--- src/rtl/condicionador_botoes.sv ---
// Dual-button input conditioner.
// Each raw pin is polarity-normalised, synchronised and debounced; the
// debounced levels are then classified into short press, long press and
// two-button combo gestures, each reported as a registered one-cycle pulse.
module condicionador_botoes #(
    parameter int DEBOUNCE_CYCLES = 250000,
    parameter int LONG_CYCLES     = 25000000,
    parameter bit ACTIVE_LOW      = 1'b1
) (
    input  logic clk,
    input  logic rst,
    input  logic b1_raw,
    input  logic b2_raw,
    output logic b1_level,
    output logic b2_level,
    output logic b1_press,
    output logic b2_press,
    output logic b1_long,
    output logic b2_long,
    output logic combo
);

    localparam int DW = $clog2(DEBOUNCE_CYCLES);
    localparam int HW = $clog2(LONG_CYCLES + 1);
    localparam logic [DW-1:0] DEB_LAST = DW'(DEBOUNCE_CYCLES - 1);
    localparam logic [HW-1:0] HOLD_MAX = HW'(LONG_CYCLES);

    typedef enum logic [1:0] {
        B_IDLE,
        B_DOWN,
        B_LONG,
        B_CONSUMED
    } btn_state_t;

    // Index 0 is button 1, index 1 is button 2 throughout.
    logic [1:0]    pin_pressed;
    logic [1:0]    sync_a;
    logic [1:0]    sync_b;
    logic [1:0]    level;
    logic [1:0]    level_d;
    logic [1:0]    rise;
    logic [1:0]    fall;
    logic [DW-1:0] deb_cnt [2];
    logic [HW-1:0] hold_cnt [2];
    btn_state_t    state [2];
    btn_state_t    state_next [2];
    logic [1:0]    down;
    logic [1:0]    press_next;
    logic [1:0]    long_next;
    logic          combo_next;
    logic [1:0]    press_q;
    logic [1:0]    long_q;
    logic          combo_q;

    // From here on a 1 always means "pressed", whatever the board wiring.
    assign pin_pressed = ACTIVE_LOW ? ~{b2_raw, b1_raw} : {b2_raw, b1_raw};

    // Two-flop synchroniser; reset loads the not-pressed level.
    always_ff @(posedge clk or posedge rst) begin
        if (rst) begin
            sync_a <= '0;
            sync_b <= '0;
        end else begin
            // NOTE: non-blocking assignments make sync_b take the previous
            // sync_a, so these really are two flops in series.
            sync_a <= pin_pressed;
            sync_b <= sync_a;
        end
    end

    // Debounce: accept a new level only after it has differed for DEBOUNCE_CYCLES cycles.
    always_ff @(posedge clk or posedge rst) begin
        if (rst) begin
            level   <= '0;
            level_d <= '0;
            for (int i = 0; i < 2; i++) begin
                deb_cnt[i] <= '0;
            end
        end else begin
            level_d <= level;
            for (int i = 0; i < 2; i++) begin
                if (sync_b[i] != level[i]) begin
                    if (deb_cnt[i] == DEB_LAST) begin
                        level[i]   <= ~level[i];
                        deb_cnt[i] <= '0;
                    end else begin
                        deb_cnt[i] <= deb_cnt[i] + DW'(1);
                    end
                end else begin
                    deb_cnt[i] <= '0;
                end
            end
        end
    end

    // Level edges, seen in the cycle after the debounced level changes.
    assign rise = level & ~level_d;
    assign fall = ~level & level_d;

    // Hold timer: held at zero while released, so every press starts from zero;
    // counts pressed cycles and saturates at LONG_CYCLES.
    always_ff @(posedge clk or posedge rst) begin
        if (rst) begin
            for (int i = 0; i < 2; i++) begin
                hold_cnt[i] <= '0;
            end
        end else begin
            for (int i = 0; i < 2; i++) begin
                if (!level[i]) begin
                    hold_cnt[i] <= '0;
                end else if (hold_cnt[i] != HOLD_MAX) begin
                    hold_cnt[i] <= hold_cnt[i] + HW'(1);
                end
            end
        end
    end

    // Button FSM state register.
    always_ff @(posedge clk or posedge rst) begin
        if (rst) begin
            for (int i = 0; i < 2; i++) begin
                state[i] <= B_IDLE;
            end
        end else begin
            for (int i = 0; i < 2; i++) begin
                state[i] <= state_next[i];
            end
        end
    end

    // Gesture decode: combo wins over any pending press/long of a button in B_DOWN.
    always_comb begin
        // NOTE: every signal gets a default before any condition, so no path
        // through this block can leave a latch behind.
        down       = '0;
        press_next = '0;
        long_next  = '0;
        for (int i = 0; i < 2; i++) begin
            down[i] = (state[i] == B_DOWN);
        end
        combo_next = (rise[0] && (down[1] || rise[1])) || (rise[1] && down[0]);
        for (int i = 0; i < 2; i++) begin
            long_next[i]  = down[i] && !combo_next && (hold_cnt[i] == HOLD_MAX);
            press_next[i] = down[i] && !combo_next && fall[i] && (hold_cnt[i] != HOLD_MAX);
        end
    end

    // Next-state logic; B_LONG and B_CONSUMED wait silently for their own release.
    always_comb begin
        for (int i = 0; i < 2; i++) begin
            state_next[i] = state[i];
            case (state[i])
                B_IDLE: begin
                    if (rise[i]) begin
                        state_next[i] = combo_next ? B_CONSUMED : B_DOWN;
                    end
                end
                B_DOWN: begin
                    if (combo_next) begin
                        state_next[i] = B_CONSUMED;
                    end else if (long_next[i]) begin
                        state_next[i] = B_LONG;
                    end else if (press_next[i]) begin
                        state_next[i] = B_IDLE;
                    end
                end
                B_LONG, B_CONSUMED: begin
                    if (!level[i]) begin
                        state_next[i] = B_IDLE;
                    end
                end
                default: state_next[i] = B_IDLE;
            endcase
        end
    end

    // Registered one-cycle pulses.
    always_ff @(posedge clk or posedge rst) begin
        if (rst) begin
            press_q <= '0;
            long_q  <= '0;
            combo_q <= 1'b0;
        end else begin
            press_q <= press_next;
            long_q  <= long_next;
            combo_q <= combo_next;
        end
    end

    assign b1_level = level[0];
    assign b2_level = level[1];
    assign b1_press = press_q[0];
    assign b2_press = press_q[1];
    assign b1_long  = long_q[0];
    assign b2_long  = long_q[1];
    assign combo    = combo_q;

endmodule

--- config.mk ---
export PLATFORM = asap7
export DESIGN_NAME = condicionador_botoes
export DESIGN_NICKNAME = d
export VERILOG_FILES = /design/src/rtl/condicionador_botoes.sv
export SDC_FILE = /design/constraint.sdc
export NUM_CORES = 1
export LEC_CHECK = 0
export ABC_CLOCK_PERIOD_IN_PS = 420
export BUFFER_PORTS_ARGS = -buffer_cell BUFx2_ASAP7_75t_R
export CAP_MARGIN = 20
export CORE_ASPECT_RATIO = 1.2
export CORE_MARGIN = 1
export CORE_UTILIZATION = 30
export CORNER = TC
export DETAILED_ROUTE_END_ITERATION = 6
export GPL_TIMING_DRIVEN = 0
export PLACE_DENSITY = 0.57
export SETUP_SLACK_MARGIN = 20.0
export SLEW_MARGIN = 40
export SYNTH_ARGS = -nofsm -noshare
export SYNTH_HDL_FRONTEND = slang
export SYNTH_SLANG_ARGS = --single-unit
--- constraint.sdc ---
# times in ps, capacitances in fF
create_clock -name clk -period 420 [get_ports clk]
set_input_delay 84 -clock clk [delete_from_list [all_inputs] [get_ports clk]]
set_output_delay 84 -clock clk [all_outputs]
set_load 2 [all_outputs]
# After elaboration in Yosys (flattened, before gate mapping)
# Cells that the tools add are included.
dict set report totals {
  ff_bits 103
  in_bits 4
  out_inout_bits 7
}
dict set report classes {
  addsub 4
  n_eq_ne 22
  muxes 21
  bitwise_logic 7
  reduce_logical 21
}
# op count
set ops {}
lappend ops {{$mux W25} 4}
lappend ops {{$mux W18} 4}
lappend ops {{$add A25 B1 Y25 const B} 2}
lappend ops {{$eq A25 B25 Y1 const B} 2}
lappend ops {{$ne A25 B25 Y1 const B} 2}
lappend ops {{$add A18 B1 Y18 const B} 2}
lappend ops {{$eq A18 B18 Y1 const B} 2}
lappend ops {{$mux W2} 11}
lappend ops {{$pmux W2 S3} 2}
lappend ops {{$logic_and A1 B1 Y1} 10}
lappend ops {{$eq A2 B2 Y1 const B} 4}
lappend ops {{$ne A2 B2 Y1 const B} 4}
lappend ops {{$ne A4 B1 Y1 const B} 2}
lappend ops {{$not A2 Y2} 3}
lappend ops {{$reduce_and A3 Y1} 2}
lappend ops {{$and A2 B2 Y2} 2}
lappend ops {{$eq A2 B1 Y1 const B} 2}
lappend ops {{$logic_not A2 Y1} 2}
lappend ops {{$ne A2 B1 Y1 const B} 2}
lappend ops {{$reduce_and A2 Y1} 2}
lappend ops {{$reduce_or A2 Y1} 2}
lappend ops {{$logic_or A1 B1 Y1} 2}
lappend ops {{$ne A1 B1 Y1} 2}
lappend ops {{$not A1 Y1} 2}
lappend ops {{$logic_not A1 Y1} 1}

# Depth between registers and ports, before layout
# Gate-level depths: netlist of the first run.
dict set report logic_depth {
  word_depth 13
  depth_mapped 7
  mapped_depth_nobuf 6
}

# Least setup slack after synthesis of the first run
# No wires, ideal clock.
dict set report synth_timing {
  kind {register to register}
  start {reg hold_cnt[25] (netlist name)}
  end {reg hold_cnt[49] (netlist name)}
  setup_ps 20.1
  arrival_ps 303.2
  required_ps 399.9
  path_slack_ps 96.7
  path_stages_with_launch 8
  path_buffers 2
  path_cell_list {DFFASRHQNx1 OR4x1 BUFx6f OR3x2 OR4x1 BUFx6f OAI21x1 AND3x2}
}
dict set report synth_between {
  elab_chain_cells 3
  word_cells_on_any_way 5
}
# element line
set synth_lines {}
lappend synth_lines {{start: declaration} 44} ;# logic [HW-1:0] hold_cnt [2];
lappend synth_lines {{start signal: indexed assignment} 112} ;# hold_cnt[i] <= hold_cnt[i] + HW'(1);
lappend synth_lines {{$add A25 B1 Y25} 112}
lappend synth_lines {{$mux W25} 111} ;# end else if (hold_cnt[i] != HOLD_MAX) begin
lappend synth_lines {{$mux W25} 109} ;# if (!level[i]) begin
# Parallel ways exist; a longest one is shown, timed or not. The select of a mux whose other input is x is not followed.
# A chain may end at the register's enable or synchronous reset.

# Worst setup path in the final report of the first run
dict set report layout_timing {
  start {reg level[0]}
  end {out b1_level}
}
# element line
set layout_lines {}
lappend layout_lines {{start: declaration} 39} ;# logic [1:0] level;
lappend layout_lines {{start signal: indexed assignment} 84} ;# level[i] <= ~level[i];
lappend layout_lines {{end: declaration} 14} ;# output logic b1_level,
# No word-level cell between the ends.

==> impl_metrics.csv, run 1 <==
group,metric,value,unit
detailed_routing,m4_wirelength,62,um
cts,cts_tree,"done",
setup_path,cp.required,336,ps
timing,post-route-period-util,0.884,
cts,cts_buffer_depth,2,
timing,tightest_slew,66.8,ps
synthesis,synthFlopType,"DFFASRHQNx1",
placement,hpwlAfterDp,875,um
setup_path,crit_start,"level[0]$_DFFE_PP0P_",
setup_path,criticalPathCategory,"reg -> out",
layout,antenna_cells,0,
die,ioPinCount,11,
pwr,power_density,4010,nW/um^2
global_route,grt_pass1_wl,2070,um
detailed_routing,drt-pass1-iter-count,4,
layout,drive_gt1_frac,0.231,
setup_path,cp_max_fo,11,
synthesis,synth-seq-cells,103,
timing,period_needed,371,ps
synthesis,ys_types,33,
detailed_routing,via_count,4715,
die,die_y,19.2,um
pwr,ir_drop,1400,uV
detailed_routing,wl_m3,640,um
pwr,static-leakage-power,57.9,nW
die,die_x,16.4,um
synthesis,synth_area,74.2,sq um
detailed_routing,drt_iter0_markers,111,
detailed_routing,drc,0,
detailed_routing,ant_nets,0,
global_route,grt-ovfl-total,0,
worst_hold_path,holdCritPathClass,"in -> async",
timing,final_hold_viol_count,0,
die,fp.dieArea,314,sq um
setup_path,r2r-start,"hold_cnt[25]$_DFFE_PP0P_",
placement,numPortBuffers,10,
detailed_routing,wire_per_inst,1.68,um
flow_run,cap_violations,0,
detailed_routing,m2_length,498,um
timing,slew_headroom,0.791,
synthesis,syn_avg_cell_area,0.158,sq um
timing,clock_skew,5.89,ps
timing,setup_violations,0,
detailed_routing,wirelength,1220,um
global_route,grt_start_max_net_pins,37,
synthesis,async_reset_ff_frac,1.00,
synthesis,synthCells,470,
die,start_util,0.305,
timing,finalWorstSetupSlack,48.6,ps
cts,clkSinkCount,103,
die,rows,63,
setup_path,start_kind,"register",
layout,final_nets,600,
layout,fin_area,85.9,sq um
setup_path,cp-end-kind,"primary output",
run_status,status,"finished clean",
global_route,grt_use_total,0.0497,
setup_path,reg2reg_slack,70,ps
cts,htreeDepth,3,
timing,fmax,2690,MHz
timing,rsz0062_at_grt,"no",
detailed_routing,routed_via_density,6.49,
layout,fill_cells,1152,
die,core-area,243,sq um
placement,dp_worst_setup_slack,73.3,ps
layout,post-route-util,0.353,
cts,cts_setup_buffers,0,
placement,place_area,84.0,sq um
cts,clkLatencyLatePin,69,ps
layout,syn_to_final_growth,15.8,%
setup_path,worst-endpoint-arrival,287,ps
cts,ctsResizeCount,0,
cts,cts_buffers,9,
placement,gp_congestion,0.543,
cts,clock-root-buffer,"BUFx4",
cts,ctsHoldBuffers,0,
synthesis,yosysWarnings,1,
synthesis,ys_seq_area_frac,0.527,
timing,maxSlewViolCount,0,
cts,path_clk_slew,33,ps
global_route,grt_pass1_vias,4404,
[synth_stat cells (all sizes together) (14+ instances only)]
library cell | number | area, sq um
AND2 | 25 | 2.19
AND3 | 54 | 4.77
AND4 | 14 | 1.43
BUF | 16 | 1.33
DFFASRHQN | 103 | 39.0
INV | 41 | 1.79
NAND2 | 36 | 3.15
OAI21 | 26 | 3.03
OR2 | 19 | 1.66
OR3 | 32 | 2.81
OR4 | 25 | 2.57
XOR2 | 18 | 2.89
[worst paths after layout]
check / cells past startpoint / to
setup / recovery: 4 / b1_level
hold / removal: 2 / deb_cnt[33]$_DFF_PP0_
setup reg to reg: 7 / hold_cnt[46]$_DFFE_PP0P_
hold reg to reg: 1 / sync_b[1]$_DFF_PP0_
max in group asynchronous: 5 / hold_cnt[31]$_DFFE_PP0P_
min in group clk: 2 / sync_a[0]$_DFF_PP0_
[state kept, by name, summed over array words and instances, names as in the netlist]
signal    flops
state         4
hold_cnt     50
deb_cnt      36
sync_a        2
long_q        2
combo         1
press_q       2
level         2
level_d       2
sync_b        2
[metal layers]
layer | vias to the layer above | GRT usage | share of wire
M6 | 0 | 0 | 0
M1 | 1782 | - | -
M2 | 2750 | 0.110 | 0.41
M7 | - | 0 | 0
M5 | 0 | 0.0146 | 0.018
M3 | 161 | 0.104 | 0.52
M4 | 22 | 0.0131 | 0.051
[logic make-up after synthesis]
| kind of cell | share of synthesized area |
|---|---|
| AOI/OAI and AO/OA | 0.0893 |
| other | 0.000590 |
| xor gates and xnor gates | 0.0541 |
| and+or+nand+nor | 0.287 |
| buffers and inverters | 0.0421 |
| DFF | 0.527 |
[critical path, cell delays in order, from the launching register on]
cell	delay (ps)
DFFASRHQNx1	59
BUFx2	38
INVx1	43
BUFx2	45
BUFx2	30
[cells in the final DEF (no fill, tap or decap), types with 2 or more instances in the layout]
master       instances
XOR2x2              18
BUFx4                9
BUFx6f               2
AO32x1               2
OA211x2             10
AND3x1              51
BUFx16f              3
DFFASRHQNx1        103
AND2x2              25
NOR2x1               8
OAI21x1             26
BUFx2               24
XNOR2x2              7
AND4x1              14
INVx1               40
OA21x2               7
AND3x2               3
NOR3x1               3
AOI211x1             2
OR5x1                9
OR3x1               31
AOI21x1              3
AND5x1               3
NAND2x1             36
OR4x1               24
TIEHIx1            103
OR2x2               19
INVx5                3
AO21x1               2
[metrics by stage]
stage | hold WS (ps) | instances | setup TNS, ps | power, mW
2_1_floorplan | 46.6 | 572 | 0 | 0.186
3_3_place_gp | 48.0 | 708 | -3293 | 0.188
3_5_place_dp | 47.5 | 711 | 0 | 0.192
4_1_cts | 13.2 | 727 | 0 | 0.348
5_1_grt | 10.6 | 727 | 0 | 0.359
6_report | 15.4 | 727 | 0 | 0.344
[power by group]
| group | switching [mW] | internal, mW |
|---|---|---|
| registers | 0.00226 | 0.161 |
| logic | 0.0157 | 0.00637 |
| clock network | 0.102 | 0.0565 |
| total | 0.120 | 0.224 |
[final cells by class]
| cell class | instances | area (sq um) | area share |
|---|---|---|---|
| Buffer | 16 | 1.33 | 0.0154 |
| Sequential cell | 103 | 39.0 | 0.455 |
| Multi-Input combinational cell | 309 | 31.9 | 0.372 |
| Inverter | 41 | 1.84 | 0.0214 |
| Tie cell | 103 | 4.51 | 0.0525 |
| Tap cell | 126 | 3.67 | 0.0428 |
| Clock buffer | 11 | 1.17 | 0.0136 |
| Timing Repair Buffer | 13 | 1.69 | 0.0197 |
| Clock inverter | 5 | 0.700 | 0.00815 |
(Power assumes the default switching activity.)
==> run 2: changes to the inputs <==
- ABC_AREA: unset -> 1
- PLACE_DENSITY: 0.57 -> 0.56
==> run 2 against run 1 <==
Global-route usage up 0.26 points; sequential power about the same; setup slack worse by 13 ps; design area up 22%; highest routed layer unchanged.
==> impl_metrics.csv, run 2 <==
group,metric,value,unit
synthesis,syn_avg_cell_area,0.130,sq um
setup_path,cpPeakStageDelay,71,ps
setup_path,worst-endpoint-arrival,301,ps
timing,maxSlewViolCount,0,
layout,final_nets,840,
global_route,grt-ovfl-total,0,
layout,syn_to_final_growth,13.2,%
detailed_routing,wirelength,1560,um
cts,cts_tree,"done",
setup_path,crit_top_cell,"BUFx3",
timing,period_needed,385,ps
worst_hold_path,min_path_cells,2,
cts,cts_buffer_depth,2,
synthesis,ys_seq_area_frac,0.422,
synthesis,yosysWarnings,1,
flow_run,cap_violations,0,
synthesis,synth_area,92.5,sq um
pwr,power_density,3290,nW/um^2
die,ioPinCount,11,
timing,rsz0062_at_grt,"no",
setup_path,cp.required,336,ps
die,fp.dieArea,383,sq um
setup_path,slowest_stage,"DFFASRHQNx1",
pwr,p_total,344,uW
cts,clock-root-buffer,"BUFx4",
setup_path,cp-end-kind,"primary output",
die,start_util,0.306,
detailed_routing,drt-pass1-iter-count,4,
layout,mostFrequentLayoutCells,"INVx1, DFFASRHQNx1, TIEHIx1, NOR2x1, NAND2x1",
detailed_routing,drc,0,
timing,tightest_slew,92.9,ps
detailed_routing,drt_iter0_markers,60,
layout,antenna_cells,0,
timing,final_hold_viol_count,0,
setup_path,r2r-start,"hold_cnt[25]$_DFFE_PP0P_",
placement,gp_congestion,0.559,
timing,fmax,2600,MHz
detailed_routing,via_count,5943,
layout,fill_cells,1484,
synthesis,synthTopCellsByArea,"DFFASRHQNx1, NOR2x1, NAND2x1",
global_route,grt_pass1_vias,5655,
setup_path,reg2reg_slack,145,ps
global_route,globalRoutem3Util,0.110,
synthesis,async_reset_ff_frac,1.00,
setup_path,cp.buffers_inverters,5,
synthesis,synthTopCellsByCount,"INVx1, DFFASRHQNx1, NOR2x1",
worst_hold_path,holdCritPathClass,"in -> reg",
placement,dp_cells,964,
synthesis,yosys.area.top_type_share,0.422,
die,rows,70,
synthesis,synthFlopType,"DFFASRHQNx1",
global_route,m2_usage,0.120,
detailed_routing,wire_per_inst,1.59,um
timing,slew_headroom,0.710,
die,die_y,21.2,um
placement,numPortBuffers,10,
cts,htreeDepth,3,
global_route,busiest_layer,"M2",
detailed_routing,routed_via_density,6.06,
setup_path,start_kind,"register",
synthesis,synth-seq-cells,103,
synthesis,synthCells,709,
timing,clock_skew,5.48,ps
setup_path,crit_family,"buffers and inverters",
layout,drive_gt1_frac,0.149,
worst_hold_path,holdPathEnd,"sync_a[0]$_DFF_PP0_",
pwr,ir_drop,1320,uV
synthesis,synth_area_leader_cell,"DFFASRHQNx1",
synthesis,ys_types,34,
timing,setup_violations,0,
cts,path_clk_slew,33,ps
global_route,grt_util_m4,0.00995,
pwr,static-leakage-power,69.8,nW
worst_hold_path,holdCritStartpoint,"b1_raw",
synthesis,yosysMostFrequentCell,"INVx1",
global_route,grt_use_total,0.0523,
detailed_routing,ant_nets,0,
cts,clkSinkCount,103,
die,die_x,18.0,um
run_status,status,"finished clean",
die,core-area,302,sq um
setup_path,criticalPathCategory,"reg -> out",
layout,top_register,"hold_cnt",
setup_path,r2r-end,"hold_cnt[45]$_DFFE_PP0P_",
cts,cts_buffers,9,
layout,final_common_cell,"INVx1",
global_route,grt_pass1_wl,2640,um
setup_path,reg2reg_depth,8,
global_route,grt_start_max_net_pins,30,
layout,reg_top3,"hold_cnt x50, deb_cnt x36, state x4",
layout,largest_register_ffs,50,
cts,clkLatencyLatePin,70,ps
layout,fin_cells,981,
cts,ctsHoldBuffers,0,
setup_path,cp_max_fo,11,
placement,hpwlAfterDp,1190,um
setup_path,cp_cell_sequence,"BUFx3 -> INVx1 -> BUFx3 -> BUFx3 -> BUFx2",
timing,post-route-period-util,0.916,
-- run 2: changes by cell type in the layout (fill, tap and decap cells not counted), sizes merged, moves of 16 or more --
cell / previous run / this run
AOI21: 3 / 36
OR4: 25 / 8
NAND2: 36 / 95
AO21: 2 / 28
OR2: 19 / 1
OR3: 32 / 16
INV: 45 / 129
NOR2: 8 / 107
XOR2: 18 / 1
-- run 2: how the worst max path moves through the flow --
| stage | from | cells past startpoint | to |
|---|---|---|---|
| 3_5_place_dp | level[0]$_DFFE_PP0P_ | 5 | b1_level |
| 2_1_floorplan | rst | 1 | combo$_DFF_PP0_ |
| 3_3_place_gp | rst | 2 | hold_cnt[29]$_DFFE_PP0P_ |
| 6_report | level[0]$_DFFE_PP0P_ | 5 | b1_level |
| 4_1_cts | level[0]$_DFFE_PP0P_ | 5 | b1_level |
| 5_1_grt | level[0]$_DFFE_PP0P_ | 5 | b1_level |
-- run 2: report_power, final --
part	switching [mW]	internal, mW	leakage (nW)	total, mW
combinational	0.0177	0.00546	53.3	0.0232
sequential	0.00170	0.161	14.7	0.163
clock	0.109	0.0489	1.91	0.158
-- run 2: what timing repair did --
| item | in CTS | in global routing |
|---|---|---|
| gates cloned | 0 | 0 |
| setup buffers | 1 | 0 |
| gates resized for setup | 0 | 1 |
| endpoints found under the setup margin | 1 | 1 |
-- run 2: area by class of cell --
class	instances	area, sq um	area share
clock inverters	7	0.889	0.00850
well taps	140	4.08	0.0390
inverters	123	5.57	0.0532
clock buffers	9	0.919	0.00877
repair buffers	14	1.78	0.0170
tie cells	103	4.51	0.0430
plain buffers	8	0.773	0.00738
flip-flops and latches	103	39.0	0.373
multi-input cells	474	47.1	0.450
-- run 2: cells by family (layout without fill, tap and decap cells) --
logic type,after synthesis,count (layout),share of synthesized area
XOR/XNOR,4,4,0.00709
AND/OR/NAND/NOR,357,357,0.369
AO/OA/AOI/OAI,113,113,0.133
flip-flops,103,103,0.422
buffers and inverters,131,161,0.0679
other,1,103,0.000473
-- run 2: routing by layer --
| layer | part of all wire | routed length [um] | up-vias |
|---|---|---|---|
| M1 | - | - | 2408 |
| M2 | 0.42 | 650 | 3382 |
| M5 | 0.016 | 25 | 0 |
| M6 | 0 | 0 | 0 |
| M3 | 0.53 | 825 | 139 |
| M7 | 0 | 0 | - |
| M4 | 0.039 | 61 | 14 |
-- run 2: through the flow --
step,hold slack [ps],setup slack (ps),instance area [sq um],TNS [ps],util
floorplan,46.6,62.2,97.0,0,-
global placement,47.4,-52.7,102,-4719,0.337
detailed placement,46.9,93.3,103,0,0.340
CTS,8.84,23.2,105,0,0.346
global route,4.67,20.3,105,0,0.347
finish,13.4,35.3,105,0,0.347
==> run 3: changes to the inputs <==
- ABC_CLOCK_PERIOD_IN_PS: 420 -> 340
- PLACE_DENSITY: 0.56 -> 0.58
- clock period: 420 -> 340 ps (I/O delays scaled with it)
==> run 3 against run 2 <==
Combinational power increased by 23%; sequential power grew 23%; utilization rose by 0.40 points; design area rose by 1.2%; sequential cell count is the same; cell count grew 0.82%; clock skew grew 0.85 ps; critical path type unchanged.
==> impl_metrics.csv, run 3 (synthesis results as in run 2) <==
group,metric,value,unit
die,ioPinCount,11,
detailed_routing,drc,0,
setup_path,cp.buffers_inverters,5,
layout,multi_input_area,47.1,sq um
detailed_routing,routed_via_density,6.01,
cts,clock-root-buffer,"BUFx4",
layout,syn_to_final_growth,14.5,%
layout,fill_cells,1540,
pwr,static-leakage-power,72.1,nW
layout,fin_area,106,sq um
flow_run,cap_violations,0,
layout,antenna_cells,0,
placement,numPortBuffers,10,
die,die_y,21.2,um
setup_path,cp-end-kind,"primary output",
setup_path,worst-endpoint-arrival,243,ps
timing,final_hold_viol_count,0,
setup_path,criticalPathCategory,"reg -> out",
pwr,p_int,279,uW
pwr,ir_drop,1710,uV
timing,setup_violations,0,
pwr,p_comb_frac,0.065,
detailed_routing,drt_iter0_markers,55,
timing,maxSlewViolCount,0,
detailed_routing,via_count,5941,
detailed_routing,wire_per_inst,1.59,um
layout,final_nets,848,
setup_path,cp_cell_sequence,"BUFx6f -> INVx2 -> BUFx6f -> BUFx6f -> BUFx2",
layout,reg_top3,"hold_cnt x50, deb_cnt x36, state x4",
cts,path_clk_slew,34,ps
layout,mostFrequentLayoutCells,"INVx1, DFFASRHQNx1, TIEHIx1, NOR2x1, NAND2x1",
setup_path,cp_max_fo,11,
pwr,p_switching,162,uW
timing,clock_skew,6.33,ps
setup_path,cp.required,272,ps
cts,clkLatencyLatePin,70,ps
cts,cts_buffer_depth,2,
detailed_routing,wirelength,1580,um
timing,fin_hold_ws,11.5,ps
timing,post-route-period-util,0.913,
layout,drive_gt1_frac,0.158,
timing,fmax,3220,MHz
timing,finalWorstSetupSlack,29.5,ps
timing,tightest_slew,91.7,ps
pwr,pwr-share-seq,0.455,
timing,tns,0,ps
global_route,grt_start_max_net_pins,44,
cts,htreeDepth,3,
setup_path,crit_top_cell,"BUFx6f",
global_route,grt_pass1_wl,2650,um
timing,rsz0062_at_grt,"yes",
placement,dp_worst_setup_slack,29.0,ps
die,rows,70,
timing,period_needed,311,ps
setup_path,start_kind,"register",
global_route,grt-ovfl-total,0,
layout,top_register,"hold_cnt",
pwr,clockPowerShare,0.480,
global_route,grt_pass1_vias,5594,
cts,cts_buffers,9,
layout,seqCellArea,39.0,sq um
cts,clkSinkCount,103,
setup_path,crit_family,"buffers and inverters",
cts,cts_tree,"done",
setup_path,cpPeakStageDelay,75,ps
die,die_x,18.0,um
die,fp.dieArea,383,sq um
pwr,swShare,0.368,
timing,slew_headroom,0.713,
setup_path,slowest_stage,"DFFASRHQNx1",
detailed_routing,ant_nets,0,
worst_hold_path,holdCritPathClass,"in -> reg",
placement,place_area,103,sq um
placement,hpwlAfterDp,1180,um
pwr,p_total,442,uW
detailed_routing,drt-pass1-iter-count,2,
layout,final_common_cell,"INVx1",
global_route,grt_use_total,0.0522,
die,start_util,0.306,
pwr,power_density,4170,nW/um^2
placement,gp_congestion,0.554,
layout,largest_register_ffs,50,
run_status,status,"finished clean",
die,core-area,302,sq um
==> run 3: cell count changes in the layout (fill, tap and decap cells not counted), sizes merged <==
cell / previous run / this run
BUF: 31 / 40
CKINVDC: 1 / 2
INV: 129 / 127
==> run 3: per-layer routing <==
layer / vias to the layer above / wire length, um / track usage
M5: 0 / 31 / 0.0161
M6: 0 / 0 / 0
M3: 152 / 825 / 0.109
M4: 17 / 65 / 0.00749
M7: - / 0 / 0
M2: 3348 / 652 / 0.120
M1: 2424 / - / -
==> run 3: layout make-up <==
cell class | count | area share
clock buffers | 10 | 0.0106
inverters | 123 | 0.0530
flip-flops and latches | 103 | 0.369
repair buffers | 22 | 0.0219
multi-input cells | 474 | 0.445
plain buffers | 8 | 0.00909
clock inverters | 6 | 0.0106
well taps | 140 | 0.0386
tie cells | 103 | 0.0425
==> run 3: per-stage QoR <==
stage | cells | util
finish | 989 | 0.351
global route | 989 | 0.351
CTS | 985 | 0.349
detailed placement | 963 | 0.340
global placement | 961 | 0.337
floorplan | 811 | -
==> run 3: final timing paths <==
kind                                      endpoint  slack (ps)  cells after the start            startpoint
max                                       b1_level          29                      5  level[0]$_DFFE_PP0P_
min                            sync_a[0]$_DFF_PP0_          12                      3                b1_raw
max reg2reg                  deb_cnt[12]$_DFF_PP0_          58                      5  level[1]$_DFFE_PP0P_
min reg2reg                    sync_b[1]$_DFF_PP0_          45                      1   sync_a[1]$_DFF_PP0_
max in group asynchronous  hold_cnt[1]$_DFFE_PP0P_         212                      5                   rst
min in group asynchronous      sync_a[0]$_DFF_PP0_          21                      3                   rst
==> run 3: what timing repair did <==
action | 4_1_cts | 5_1_grt
setup buffers | 4 | 3
hold buffers | 2 | 1
endpoints found under the setup margin | 2 | 2
endpoints found under the hold margin | 2 | 1
gates resized for setup | 9 | 1
==> run 3: worst min-delay path: cells and delay by family <==
kind	cells	cell delay, ps
buf+inv	3	35
==> run 3: power groups by stage <==
stage / combinational (mW) / clock, mW / sequential (mW)
global placement: 0.0250 / 0 / 0.208
CTS: 0.0286 / 0.217 / 0.201
detailed placement: 0.0282 / 0 / 0.208
global route: 0.0312 / 0.229 / 0.201
finish: 0.0286 / 0.212 / 0.201
floorplan: 0.0219 / 0 / 0.208
